<file path="src/rtl/fetch_cache_pkg.sv">
// Shared types, geometry and helpers for the direct-mapped instruction fetch cache.
// The address split is fixed here so the top and the tag store always agree on it.
package fetch_cache_pkg;

  localparam int ADDR_W = 23;
  localparam int IDX_W  = 4;
  localparam int LINES  = 1 << IDX_W;
  localparam int TAG_W  = ADDR_W - IDX_W - 2;

  // Fetches at or above this address target peripheral space and are never cached.
  localparam logic [ADDR_W-1:0] CACHE_LIMIT = 23'h40_0000;

  localparam logic [2:0] FUNCT3_MEM_B  = 3'b000;
  localparam logic [2:0] FUNCT3_MEM_H  = 3'b001;
  localparam logic [2:0] FUNCT3_MEM_W  = 3'b010;
  localparam logic [2:0] FUNCT3_MEM_BU = 3'b100;
  localparam logic [2:0] FUNCT3_MEM_HU = 3'b101;

  typedef enum logic [2:0] {
    IDLE      = 3'd0,
    MISS_REQ  = 3'd1,
    MISS_WAIT = 3'd2,
    PASS_REQ  = 3'd3,
    PASS_WAIT = 3'd4
  } state_t;

  function automatic logic [IDX_W-1:0] idx_of(input logic [31:0] addr);
    return addr[IDX_W+1:2];
  endfunction

  function automatic logic [TAG_W-1:0] tag_of(input logic [31:0] addr);
    return addr[ADDR_W-1:IDX_W+2];
  endfunction

endpackage

</file>
<file path="src/rtl/fetch_cache_tags.sv">
// Valid/tag/data storage for the fetch cache: combinational lookup, one fill port,
// a tag-qualified single-line invalidate and a flush that clears every valid bit.
module fetch_cache_tags
  import fetch_cache_pkg::*;
(
  input  logic             clk,
  input  logic             reset,
  input  logic [IDX_W-1:0] lookup_idx,
  input  logic [TAG_W-1:0] lookup_tag,
  output logic             lookup_hit,
  output logic [31:0]      lookup_data,
  input  logic             fill_en,
  input  logic [IDX_W-1:0] fill_idx,
  input  logic [TAG_W-1:0] fill_tag,
  input  logic [31:0]      fill_data,
  input  logic             inval_en,
  input  logic [IDX_W-1:0] inval_idx,
  input  logic [TAG_W-1:0] inval_tag,
  input  logic             flush_all
);

  logic [LINES-1:0] valid_q;
  logic [TAG_W-1:0] tag_q  [LINES];
  logic [31:0]      data_q [LINES];

  assign lookup_hit  = valid_q[lookup_idx] && (tag_q[lookup_idx] == lookup_tag);
  assign lookup_data = data_q[lookup_idx];

  // Flush wins over everything; a lookup in the flush cycle still sees the old contents.
  always_ff @(posedge clk) begin
    if (!reset || flush_all) begin
      valid_q <= '0;
    end else begin
      if (inval_en && (tag_q[inval_idx] == inval_tag)) begin
        valid_q[inval_idx] <= 1'b0;
      end
      if (fill_en) begin
        valid_q[fill_idx] <= 1'b1;
      end
    end
  end

  always_ff @(posedge clk) begin
    if (fill_en) begin
      tag_q[fill_idx]  <= fill_tag;
      data_q[fill_idx] <= fill_data;
    end
  end

endmodule

</file>
<file path="src/rtl/fetch_cache.sv">
// Read-only, one-word-per-line instruction cache in front of the memory subsystem.
// Cacheable fetch hits complete in one cycle; everything else is forwarded unchanged.
module fetch_cache
  import fetch_cache_pkg::*;
(
  input  logic        clk,
  input  logic        reset,
  input  logic        cpu_ce,
  input  logic        cpu_fetch,
  input  logic [31:0] cpu_addr,
  input  logic [2:0]  cpu_funct3,
  input  logic        cpu_memwrite,
  input  logic [31:0] cpu_datain,
  output logic [31:0] cpu_dataout,
  output logic        cpu_busy,
  output logic        cpu_valid,
  input  logic        flush,
  output logic        mem_ce,
  output logic [31:0] mem_addr,
  output logic [2:0]  mem_funct3,
  output logic        mem_memwrite,
  output logic [31:0] mem_datain,
  input  logic [31:0] mem_dataout,
  input  logic        mem_busy,
  input  logic        mem_valid,
  output logic [15:0] hit_cnt,
  output logic [15:0] miss_cnt,
  output state_t      dbg_state
);

  state_t      state_q, state_d;
  logic [31:0] req_addr_q;
  logic [2:0]  req_funct3_q;
  logic        req_memwrite_q;
  logic [31:0] req_datain_q;
  logic        fill_kill_q;

  logic        cacheable;
  logic        lookup_hit;
  logic [31:0] lookup_data;
  logic        hit_take, miss_take, pass_take, resp_take;
  logic        fill_en, inval_en;

  // Completion is tracked purely by mem_valid.
  logic unused_mem_busy;
  assign unused_mem_busy = mem_busy;

  assign cacheable = cpu_ce && cpu_fetch && !cpu_memwrite
                  && (cpu_funct3 == FUNCT3_MEM_W)
                  && (cpu_addr[1:0] == 2'b00)
                  && (cpu_addr[31:ADDR_W] == '0)
                  && (cpu_addr[ADDR_W-1:0] < CACHE_LIMIT);

  fetch_cache_tags u_tags (
    .clk         (clk),
    .reset       (reset),
    .lookup_idx  (idx_of(cpu_addr)),
    .lookup_tag  (tag_of(cpu_addr)),
    .lookup_hit  (lookup_hit),
    .lookup_data (lookup_data),
    .fill_en     (fill_en),
    .fill_idx    (idx_of(req_addr_q)),
    .fill_tag    (tag_of(req_addr_q)),
    .fill_data   (mem_dataout),
    .inval_en    (inval_en),
    .inval_idx   (idx_of(cpu_addr)),
    .inval_tag   (tag_of(cpu_addr)),
    .flush_all   (flush)
  );

  always_ff @(posedge clk) begin
    if (!reset) begin
      state_q <= IDLE;
    end else begin
      state_q <= state_d;
    end
  end

  always_comb begin
    state_d = state_q;
    case (state_q)
      IDLE: begin
        if (cpu_ce) begin
          if (cacheable) begin
            state_d = lookup_hit ? IDLE : MISS_REQ;
          end else begin
            state_d = PASS_REQ;
          end
        end
      end
      MISS_REQ:  state_d = MISS_WAIT;
      MISS_WAIT: if (mem_valid) state_d = IDLE;
      PASS_REQ:  state_d = PASS_WAIT;
      PASS_WAIT: if (mem_valid) state_d = IDLE;
      default:   state_d = IDLE;
    endcase
  end

  // Requests arriving while busy are simply not looked at: only IDLE samples cpu_ce.
  always_comb begin
    mem_ce    = 1'b0;
    cpu_busy  = 1'b1;
    hit_take  = 1'b0;
    miss_take = 1'b0;
    pass_take = 1'b0;
    resp_take = 1'b0;
    fill_en   = 1'b0;
    inval_en  = 1'b0;
    case (state_q)
      IDLE: begin
        cpu_busy  = 1'b0;
        hit_take  = cacheable && lookup_hit;
        miss_take = cacheable && !lookup_hit;
        pass_take = cpu_ce && !cacheable;
        inval_en  = cpu_ce && cpu_memwrite;
      end
      MISS_REQ, PASS_REQ: begin
        mem_ce = 1'b1;
      end
      MISS_WAIT: begin
        resp_take = mem_valid;
        fill_en   = mem_valid && !flush && !fill_kill_q;
      end
      PASS_WAIT: begin
        resp_take = mem_valid;
      end
      default: begin
        cpu_busy = 1'b1;
      end
    endcase
  end

  assign mem_addr     = req_addr_q;
  assign mem_funct3   = req_funct3_q;
  assign mem_memwrite = req_memwrite_q;
  assign mem_datain   = req_datain_q;
  assign dbg_state    = state_q;

  // A flush seen at any point while a miss is outstanding must keep that word out of the array.
  always_ff @(posedge clk) begin
    if (!reset) begin
      cpu_valid      <= 1'b0;
      cpu_dataout    <= '0;
      hit_cnt        <= '0;
      miss_cnt       <= '0;
      fill_kill_q    <= 1'b0;
      req_addr_q     <= '0;
      req_funct3_q   <= '0;
      req_memwrite_q <= 1'b0;
      req_datain_q   <= '0;
    end else begin
      cpu_valid <= hit_take || resp_take;
      if (hit_take) begin
        cpu_dataout <= lookup_data;
      end else if (resp_take) begin
        cpu_dataout <= mem_dataout;
      end

      if (hit_take && (hit_cnt != 16'hFFFF)) begin
        hit_cnt <= hit_cnt + 16'd1;
      end
      if (miss_take && (miss_cnt != 16'hFFFF)) begin
        miss_cnt <= miss_cnt + 16'd1;
      end

      if (miss_take || pass_take) begin
        req_addr_q     <= cpu_addr;
        req_funct3_q   <= cpu_funct3;
        req_memwrite_q <= cpu_memwrite;
        req_datain_q   <= cpu_datain;
        fill_kill_q    <= 1'b0;
      end else if (flush && (state_q != IDLE)) begin
        fill_kill_q <= 1'b1;
      end
    end
  end

endmodule

</file>
<file path="config.mk">
export PLATFORM = asap7
export DESIGN_NAME = fetch_cache
export DESIGN_NICKNAME = d
export VERILOG_FILES = /design/src/rtl/fetch_cache_pkg.sv /design/src/rtl/fetch_cache_tags.sv /design/src/rtl/fetch_cache.sv
export SDC_FILE = /design/constraint.sdc
export NUM_CORES = 1
export LEC_CHECK = 0
export ABC_CLOCK_PERIOD_IN_PS = 745
export BUFFER_PORTS_ARGS = -buffer_cell BUFx2_ASAP7_75t_R
export CAP_MARGIN = 0
export CORE_MARGIN = 1
export CORE_UTILIZATION = 62
export CORNER = TC
export CTS_CLUSTER_DIAMETER = 5
export DETAILED_ROUTE_END_ITERATION = 10
export PLACE_DENSITY = 0.79
export RECOVER_POWER = 50
export SETUP_SLACK_MARGIN = 40.0
export SLEW_MARGIN = 20
export SYNTH_ARGS = -nofsm -noshare
export SYNTH_HDL_FRONTEND = slang
export SYNTH_HIERARCHICAL = 1
export SYNTH_MINIMUM_KEEP_SIZE = 0
export SYNTH_SLANG_ARGS = --single-unit
</file>
<file path="constraint.sdc">
# times in ps, capacitances in fF
create_clock -name clk -period 745 [get_ports clk]
set_clock_uncertainty 10 [all_clocks]
set_input_delay 37.25 -clock clk [delete_from_list [all_inputs] [get_ports clk]]
set_output_delay 37.25 -clock clk [all_outputs]
set_load 0.5 [all_outputs]
</file>
==> impl_metrics.yaml, run 1 <==
worst_setup_path:
  path_max_fanout: 47
  critPathSlowestCell: "DFFHQNx1"
  critPathTopFamily: "simple AND/OR/NAND/NOR gates"
  crit_chain: "NAND2x1, OA211x2, OR3x1, OA211x2, AO21x1, XNOR2x2, AND4x1, AND5x1, AND4x1, INVx1, OR2x2, BUFx3, AO21x1, OA211x2, BUFx2"
  cp_data_required_time_ps: 841
  crit_path_end_kind: "register"
  path_buf_inv: 3
  worst_ep_arrival_time_ps: 754
  path_common_cell: "OA211x2"
  crit_path_start_kind: "register"
  critPathKind: "register to register"
  rrSetupSlack_ps: 87
  cp_slowest_stage_delay_ps: 65
timing:
  tns_ps: 0
  relSlewSlack_pct: -34.12
  hold_viol_final: 0
  drv_slew: 261
  worstMarginPinSlew_ps: 429.2
  period_minus_slack_ps: 657.9
  period_share_pct: 88.31
  fmax_mhz: 1520
  fin_ws_ps: 87.11
  setup_viol: 0
  rsz0062_at_grt: "no"
detailed_routing:
  wl_m2_um: 5911
  drt_iter0_markers: 1444
  wl_per_cell_um: 2.484
  dr.pass1.iters: 6
  routed_wl_um: 15990
  top_layer: "M6"
  vias_per_cell: 7.954
  drc: 0
  ant_nets: 0
  m3WireLength_um: 7786
  via_count: 51198
  routed-wl-m4_um: 1935
logic_synthesis:
  ys_warn_count: 33
  ys_ff_latch: 937
  netlist_area_um2: 682.1
  syn-instance-count: 5659
  synth_nets: 5766
  synth_common_cells: "1088 x AO21x1, 937 x DFFHQNx1, 876 x NOR2x1"
  syn_area_per_cell_um2: 0.1205
  synth_top_area_cell: "DFFHQNx1"
  synth.distinct_cells: 40
  async_flop_share_pct: 0
  synth-seq-area-share_pct: 40.05
  yosysTopAreaCellShare_pct: 40.05
  synthTopCellsByArea: "DFFHQNx1 40%, AO21x1 14%, NOR2x1 11%, OA211x2 9.5%, NAND2x1 6.6%"
  synthMostInstantiatedCell: "AO21x1"
  synth-main-ff-cell: "DFFHQNx1"
hold_path:
  worst_hold_path_type: "input port to register"
global_route:
  grt.overflow.total: 0
  grt_pass1_wl_um: 24110
  grt_max_degree: 144
  grt.total_usage_pct: 15.06
  grt_pass1_vias: 44895
layout:
  nets: 6135
  n_antenna_cell: 0
  fill_cells: 5227
  drive_gt1_share_pct: 28.80
  syn_to_final_growth_pct: 12.81
power_and_ir_drop:
  switching_share_pct: 26.17
  p_per_area_mw_per_mm2: 6596
  seqPwrFrac_pct: 40.3
  p_comb_share_pct: 17.5
  p_leak_nw: 691.9
  p_int_mw: 3.747
  peakVddDrop_uv: 3451
  finalPower_mw: 5.075
  p_sw_mw: 1.328
  clockPowerShare_pct: 42.2
floorplan:
  rows: 122
  die_w_um: 35.17
  floorplan.initialDensity_pct: 62.56
  io_pins: 245
  core_area_mm2: 0.001090
  die_height_um: 35.17
  dieArea_mm2: 0.001237
cts:
  cts-resized-gates: 0
  clockBufferDepth: 3
  ctsRootBufferMaster: "BUFx8"
  clkLatencyLatePin_ps: 122
  cts_tree: "done"
  cts_sinks: 937
  numCtsBuffers: 121
  htree_num_levels: 3
  path_clk_slew_ps: 13
run_status:
  status: "complete, but fails checks"
  failed_checks: "max-slew violations"
flow_run:
  maxCapViolCount: 0
placement:
  gp_congestion: 0.5787
  dpl.hpwl_um: 8811
  dp_worst_setup_slack_ps: 49.19
  port_buffers: 243
==> cell type report <==
class / instances / area [um2] / share of cell area (%)
well taps: 306 / 8.923 / 1.160
multi-input cells: 3670 / 347.5 / 45.16
clock buffers: 167 / 46.23 / 6.008
clock inverters: 59 / 11.55 / 1.501
flip-flops and latches: 937 / 273.2 / 35.51
inverters: 560 / 24.64 / 3.202
repair buffers: 738 / 57.46 / 7.467
==> worst reg2reg max path: cells and delay by family (launching register included) <==
| family | cells | stage delay [ps] |
|---|---|---|
| AO/OA/AOI/OAI | 5 | 207 |
| buffers and inverters | 3 | 106 |
| AND/OR/NAND/NOR | 6 | 229 |
| flip-flops | 1 | 65 |
| XOR/XNOR | 1 | 29 |
==> worst paths after layout <==
check	start	end	cells past startpoint
hold reg to reg	mem_funct3[1]	mem_funct3[1]	1
setup / recovery	u_tags/tag_q[11][6]	mem_datain[23]	15
setup reg to reg	u_tags/tag_q[11][6]	mem_datain[23]	15
hold / removal	cpu_datain[31]	mem_datain[31]	6
==> cell usage in the layout, fill, tap and decap left out, types with 17 or more instances in the layout <==
master	instances
AO21x1	1088
DFFHQNx1	937
NOR2x1	876
BUFx2	679
INVx1	555
OA211x2	553
NAND2x1	515
OR3x1	153
BUFx16f	112
OA21x2	102
AND3x1	77
OAI21x1	61
OR2x2	54
BUFx3	48
AND2x2	38
XNOR2x2	28
OR4x1	26
BUFx6f	17
==> routing by layer <==
layer | track usage [%] | up-vias
M1 | - | 19608
M2 | 36.92 | 27533
M3 | 31.19 | 3705
M4 | 2.612 | 347
M5 | 2.517 | 5
M6 | 0 | 0
M7 | 0 | -
==> sequential cells by signal, indices dropped and copies added (netlist names) <==
register	count
cpu_dataout	32
miss_cnt	16
mem_funct3	3
dbg_state	3
mem_addr	32
hit_cnt	16
u_tags/valid_q	16
cpu_valid	1
mem_memwrite	1
u_tags/tag_q	272
u_tags/data_q	512
fill_kill_q	1
mem_datain	32
==> kinds of logic after synthesis <==
kind of cell           count (synthesis)  share of synthesized area [%]
XOR/XNOR                              38                         0.8934
AO/OA/AOI/OAI                       1855                          27.03
flip-flops                           937                          40.05
buffers and inverters               1052                          9.005
AND/OR/NAND/NOR                     1777                          23.02
==> stage by stage <==
stage | area (um2) | hold slack (ps) | std cells | utilization (%)
floorplan | 682.1 | 35.45 | 5659 | -
global placement | 682.1 | 43.24 | 5803 | 62.56
detailed placement | 682.1 | 44.61 | 5803 | 62.56
CTS | 769.3 | 0.03365 | 6432 | 70.55
global route | 769.5 | 2.211 | 6437 | 70.57
finish | 769.5 | 7.137 | 6437 | 70.57
==> power groups by stage <==
stage / combinational, mW / clock, mW / sequential [mW]
after CTS: 0.874 / 2.14 / 2.05
after detailed placement: 0.819 / 0 / 2.08
after global routing: 0.927 / 2.20 / 2.06
after global placement: 0.810 / 0 / 2.08
after floorplan: 0.733 / 0 / 2.07
final: 0.888 / 2.14 / 2.05
==> what timing repair did <==
item / in CTS / in global routing
setup buffers: 0 / 0
hold endpoints to repair: 639 / 0
hold buffers: 403 / 0
Note: power is estimated with default switching activity, not from simulation.
==> run 2, diff against run 1 <==
--- a/config.mk
+++ b/config.mk
@@ -14,3 +14,5 @@
 export CTS_CLUSTER_DIAMETER = 5
+export CTS_CLUSTER_SIZE = 20
 export DETAILED_ROUTE_END_ITERATION = 10
+export GPL_ROUTABILITY_DRIVEN = 0
 export PLACE_DENSITY = 0.79
==> constraint.sdc (replaced) <==
# times in ps, capacitances in fF
create_clock -name clk -period 745 [get_ports clk]
set_clock_uncertainty 10 [all_clocks]
set_input_delay 74.5 -clock clk [delete_from_list [all_inputs] [get_ports clk]]
set_output_delay 74.5 -clock clk [all_outputs]
set_load 0.5 [all_outputs]
==> run 2 against run 1 <==
Against the previous run:
- the run ends with max-capacitance violations, max-slew violations unresolved
- fmax rose by 5.2%
- count of clock-buffer cells in the layout is 28 higher
- clock power grew 6%
- setup slack improved by 33 ps
- final area decreased by 2.0%
- via count down 3.3%
==> impl_metrics.yaml, run 2 (synthesis results as in run 1) <==
placement:
  dp_worst_setup_slack_ps: 38.56
  placed_cell_area_um2: 683.9
  port_buffers: 243
  dpl.hpwl_um: 8820
  placed_cells: 5813
timing:
  setup_viol: 0
  fmax_mhz: 1599
  timing.hold.ws_ps: 8.391
  period_minus_slack_ps: 625.4
  relSlewSlack_pct: -79.26
  fin_ws_ps: 119.6
  tns_ps: 0
  worstMarginPinSlew_ps: 573.6
  drv_slew: 422
  period_share_pct: 83.94
  rsz0062_at_grt: "no"
  hold_viol_final: 0
layout:
  fill_cells: 5411
  multi_input_area_um2: 347.5
  nets: 5901
  fin_cells: 6199
  syn_to_final_growth_pct: 10.55
  largest_reg_flops: 512
  final_common_cell: "AO21x1"
  regMostFlops: "u_tags/data_q"
  n_antenna_cell: 0
  drive_gt1_share_pct: 25.93
  utilization_pct: 69.16
  seq_area_um2: 273.2
  reg_top3: "u_tags/data_q (512), u_tags/tag_q (272)"
  finalInstanceArea_um2: 754.1
  final_cell_mix: "1088 x AO21x1, 937 x DFFHQNx1, 876 x NOR2x1"
detailed_routing:
  vias_per_cell: 7.987
  dr.pass1.iters: 4
  ant_nets: 0
  via_count: 49514
  drt_iter0_markers: 1354
  drc: 0
  wl_per_cell_um: 2.491
  routed_wl_um: 15440
global_route:
  m4_usage_pct: 3.337
  grt.total_usage_pct: 14.62
  m3_usage_pct: 28.73
  grt_pass1_wl_um: 23280
  grt.overflow.total: 0
  grt_max_degree: 109
  busiest_layer: "M2"
  grt.m2_usage_pct: 36.79
  grt_pass1_vias: 43408
worst_setup_path:
  cp_data_required_time_ps: 828
  crit_path_end_kind: "register"
  critPathKind: "input port to register"
  worst_ep_arrival_time_ps: 708
  path_max_fanout: 74
  crit_path_start_kind: "input port"
power_and_ir_drop:
  p_leak_nw: 683.3
  peakVddDrop_uv: 2821
  finalPower_mw: 5.169
  p_per_area_mw_per_mm2: 6854
cts:
  clockBufferDepth: 3
  path_clk_slew_ps: 10
  htree_num_levels: 4
  cts_sinks: 937
  cts-resized-gates: 0
  cts_tree: "done"
  numCtsBuffers: 130
  ctsRootBufferMaster: "BUFx8"
  clkLatencyLatePin_ps: 117
run_status:
  status: "complete, but fails checks"
  failed_checks: "max-capacitance violations, max-slew violations"
floorplan:
  io_pins: 245
  dieArea_mm2: 0.001237
  rows: 122
  die_height_um: 35.17
  die_w_um: 35.17
  floorplan.initialDensity_pct: 62.56
  core_area_mm2: 0.001090
hold_path:
  worst_hold_path_type: "input port to register"
flow_run:
  maxCapViolCount: 2
run 2: cell count changes in the layout (fill, tap and decap cells not counted), moves of 6 or more:
cell / delta
INVx5: -11
BUFx16f: +26
CKINVDCx5p33: -8
BUFx10: +6
BUFx4f: +7
BUFx2: -258
BUFx6f: +11
BUFx8: -8
run 2: critical path, stage by stage:
cell and delay [ps]:
BUFx2 16, BUFx8 32, BUFx10 44, OA211x2 71, OR3x1 30, OA211x2 38
NOR2x1 20, OA22x2 26, AND5x1 40, AND4x1 48, AND4x1 35, AND5x1 45
NAND3x1 34, OR3x1 51, XNOR2x2 34, AND2x2 20
run 2: area by class of cell:
class / instances / area share, %
inverter: 560 / 3.267
timing repair buffer: 495 / 5.499
clock inverter: 36 / 0.6631
tap: 306 / 1.183
sequential: 937 / 36.23
clock buffer: 195 / 7.078
multi-input combinational: 3670 / 46.08
run 2: path summary, 6_finish.rpt:
kind / start / to / slack, ps / cells after the start
hold reg to reg: mem_funct3[1] / mem_funct3[1] / 46 / 1
setup reg to reg: u_tags/tag_q[11][16] / hit_cnt[10] / 128 / 15
setup / recovery: cpu_addr[2] / hit_cnt[10] / 120 / 16
hold / removal: cpu_addr[9] / mem_addr[9] / 8 / 3
run 2: repair_timing:
action	in CTS	in global routing
hold buffers	148	0
endpoints found under the hold margin	566	0
setup buffers	0	0
run 2: routing by layer:
metal  vias up  share of wire [%]  wire length (um)
M6           0              0.045                 7
M2       26650                 38              5867
M5           6                2.2               342
M4         362                 13              2068
M1       19136                  -                 -
M3        3360                 46              7154
M7           -                  0                 0
run 2: where the power goes:
part           leakage, nW  total (mW)  internal [mW]  switching, mW
Sequential             204        2.05           1.88          0.167
Combinational          392       0.851          0.481          0.369
Clock                 87.8        2.27           1.52          0.744
Total                  683        5.17           3.89           1.28
==> run 3, diff against run 2 <==
Settings changed: ABC_AREA set to 1, ABC_CLOCK_PERIOD_IN_PS 745 to 590.
Clock period 745 ps to 590 ps, I/O delays scaled along.
==> run 3 against run 2 <==
Against the previous run:
- the flow still finishes with violations (max-capacitance violations, max-slew violations)
- count of clock-buffer cells in the layout decreased by 9
- critical path type is now register to register
- largest power group is now registers
- via count grew 3.0%
- clock power is 24% higher
- sequential share of layout area fell by 1.4 points
- combinational power rose by 110%
- synthesized cell count is 0.62% higher
- utilization up 0.68 points
- largest cell class unchanged
- die area grew 2.3%
==> impl_metrics.yaml, run 3 <==
run_status:
  status: "complete, but fails checks"
  failed_checks: "max-capacitance violations, max-slew violations"
floorplan:
  floorplan.initialDensity_pct: 62.24
  core_area_mm2: 0.001123
  die_w_um: 35.57
  die_height_um: 35.57
  rows: 124
  io_pins: 245
  dieArea_mm2: 0.001265
cts:
  htree_num_levels: 4
  clkLatencyLatePin_ps: 119
  path_clk_slew_ps: 10
  cts_setup_buffers: 0
  postCtsHoldBufs: 312
  cts_tree: "done"
  clockBufferDepth: 3
  ctsRootBufferMaster: "BUFx8"
  cts_sinks: 937
  numCtsBuffers: 130
  cts-resized-gates: 0
logic_synthesis:
  synth-main-ff-cell: "DFFHQNx1"
  yosysTopAreaCellShare_pct: 39.10
  synth.distinct_cells: 38
  synthTopCellsByArea: "DFFHQNx1 39%, AO21x1 18%, NOR2x1 14%, AOI21x1 6.6%, BUFx2 4.5%"
  synth_top_area_cell: "DFFHQNx1"
  synth_common_cells: "1419 x AO21x1, 1137 x NOR2x1, 937 x DFFHQNx1"
  syn_area_per_cell_um2: 0.1227
  synth_nets: 5801
  ys_warn_count: 33
  synthMostInstantiatedCell: "AO21x1"
  syn-instance-count: 5694
  ys_ff_latch: 937
  async_flop_share_pct: 0
  synth-seq-area-share_pct: 39.10
  netlist_area_um2: 698.8
detailed_routing:
  vias_per_cell: 7.908
  routed_wl_um: 16420
  drt_iter0_markers: 1214
  via_count: 51001
  routed-wl-m4_um: 2053
  ant_nets: 0
  wl_per_cell_um: 2.546
  dr.pass1.iters: 5
  m3WireLength_um: 8087
  wl_m2_um: 5925
  drc: 0
global_route:
  grt_max_degree: 100
  grt_pass1_vias: 46212
  grt_pass1_wl_um: 24980
  grt.overflow.total: 0
  grt.total_usage_pct: 15.28
worst_setup_path:
  crit_path_end_kind: "register"
  critPathTopFamily: "buffers and inverters"
  crit_path_start_kind: "register"
  path_buf_inv: 5
  worst_ep_arrival_time_ps: 639
  path_max_fanout: 39
  critPathKind: "register to register"
  cp_data_required_time_ps: 681
  crit_chain: "INVx1, OR3x1, INVx1, AND4x1, AND3x1, AND3x1, BUFx2, BUFx24, BUFx24, NOR2x1, AO21x1"
  cp_slowest_stage_delay_ps: 73
  critPathSlowestCell: "BUFx2"
layout:
  reg_top3: "u_tags/data_q (512), u_tags/tag_q (272)"
  utilization_pct: 69.84
  largest_reg_flops: 512
  drive_gt1_share_pct: 18.05
  syn_to_final_growth_pct: 12.21
  n_antenna_cell: 0
  regMostFlops: "u_tags/data_q"
  final_cell_mix: "1419 x AO21x1, 1137 x NOR2x1, 937 x DFFHQNx1"
  nets: 6145
  final_common_cell: "AO21x1"
timing:
  setup_viol: 0
  period_minus_slack_ps: 548.5
  fmax_mhz: 1823
  period_share_pct: 92.96
  relSlewSlack_pct: -21.31
  tns_ps: 0
  drv_slew: 213
  hold_viol_final: 0
  rsz0062_at_grt: "no"
  worstMarginPinSlew_ps: 388.2
flow_run:
  maxCapViolCount: 2
power_and_ir_drop:
  peakVddDrop_uv: 3804
  p_leak_nw: 684.2
  p_per_area_mw_per_mm2: 9832
placement:
  dpl.hpwl_um: 9344
  port_buffers: 243
hold_path:
  worst_hold_path_type: "input port to register"
-- run 3: cell count changes in the layout (fill, tap and decap cells not counted), moves of 46 or more --
| cell | previous run | this run |
|---|---|---|
| AND2x2 | 38 | 84 |
| AO21x1 | 1088 | 1419 |
| AOI21x1 | 13 | 393 |
| AOI22x1 | 1 | 71 |
| BUFx2 | 421 | 583 |
| INVx1 | 555 | 365 |
| NAND2x1 | 515 | 233 |
| NOR2x1 | 876 | 1137 |
| OA211x2 | 553 | 0 |
| OA21x2 | 102 | 20 |
| OAI21x1 | 61 | 228 |
| OR3x1 | 153 | 106 |
-- run 3: worst paths after layout --
kind	from	end	slack, ps	cells past startpoint
hold reg to reg	mem_addr[1]	mem_addr[1]	44	1
hold / removal	cpu_addr[17]	mem_addr[17]	9	5
setup / recovery	dbg_state[2]	u_tags/tag_q[11][9]	42	11
setup reg to reg	dbg_state[2]	u_tags/tag_q[11][9]	42	11
-- run 3: logic make-up after synthesis --
family	share of synthesized area (%)
AO/OA/AOI/OAI	30.74
XOR/XNOR	0.6510
buffers and inverters	7.883
flip-flops	39.10
AND/OR/NAND/NOR	21.63
-- run 3: through the flow --
step | instance area [um2] | setup WS [ps] | instances | hold slack, ps | power, mW
after floorplan | 698.8 | 51.17 | 5694 | 41.39 | 4.607
after global placement | 705.1 | 10.67 | 5903 | 42.96 | 4.816
after detailed placement | 705.1 | 10.02 | 5903 | 44.02 | 4.840
after CTS | 784.1 | 87.62 | 6447 | 0.4127 | 7.688
after global routing | 784.1 | 36.62 | 6449 | 4.555 | 7.885
final | 784.1 | 41.54 | 6449 | 9.233 | 7.709
-- run 3: layer usage --
layer	track usage (%)	part of all wire, %	vias up
M5	2.639	2.2	2
M1	-	-	19519
M4	3.475	13	394
M3	31.78	49	3401
M2	36.34	36	27685
M6	0	0.0061	0
M7	0	0	-
-- run 3: final cells by class --
class                           count  area (um2)
Clock inverter                     46       5.001
Clock buffer                      186       51.29
Multi-Input combinational cell   3892       370.5
Fill cell                        5502       338.6
Inverter                          377       16.83
Timing Repair Buffer              700       58.23
Sequential cell                   937       273.2
Tap cell                          311       9.069
-- run 3: where the power goes --
group | switching (mW) | internal (mW) | leakage [nW] | total [mW]
sequential | 0.376 | 2.74 | 204 | 3.12
combinational | 0.860 | 0.926 | 395 | 1.79
clock | 0.951 | 1.85 | 85.3 | 2.81
total | 2.19 | 5.52 | 684 | 7.71
-- run 3: tightest hold or removal path: stages --
cell and delay, ps:
BUFx2 15, BUFx2 24, BUFx2 24, OAI21x1 12
NOR2x1 10
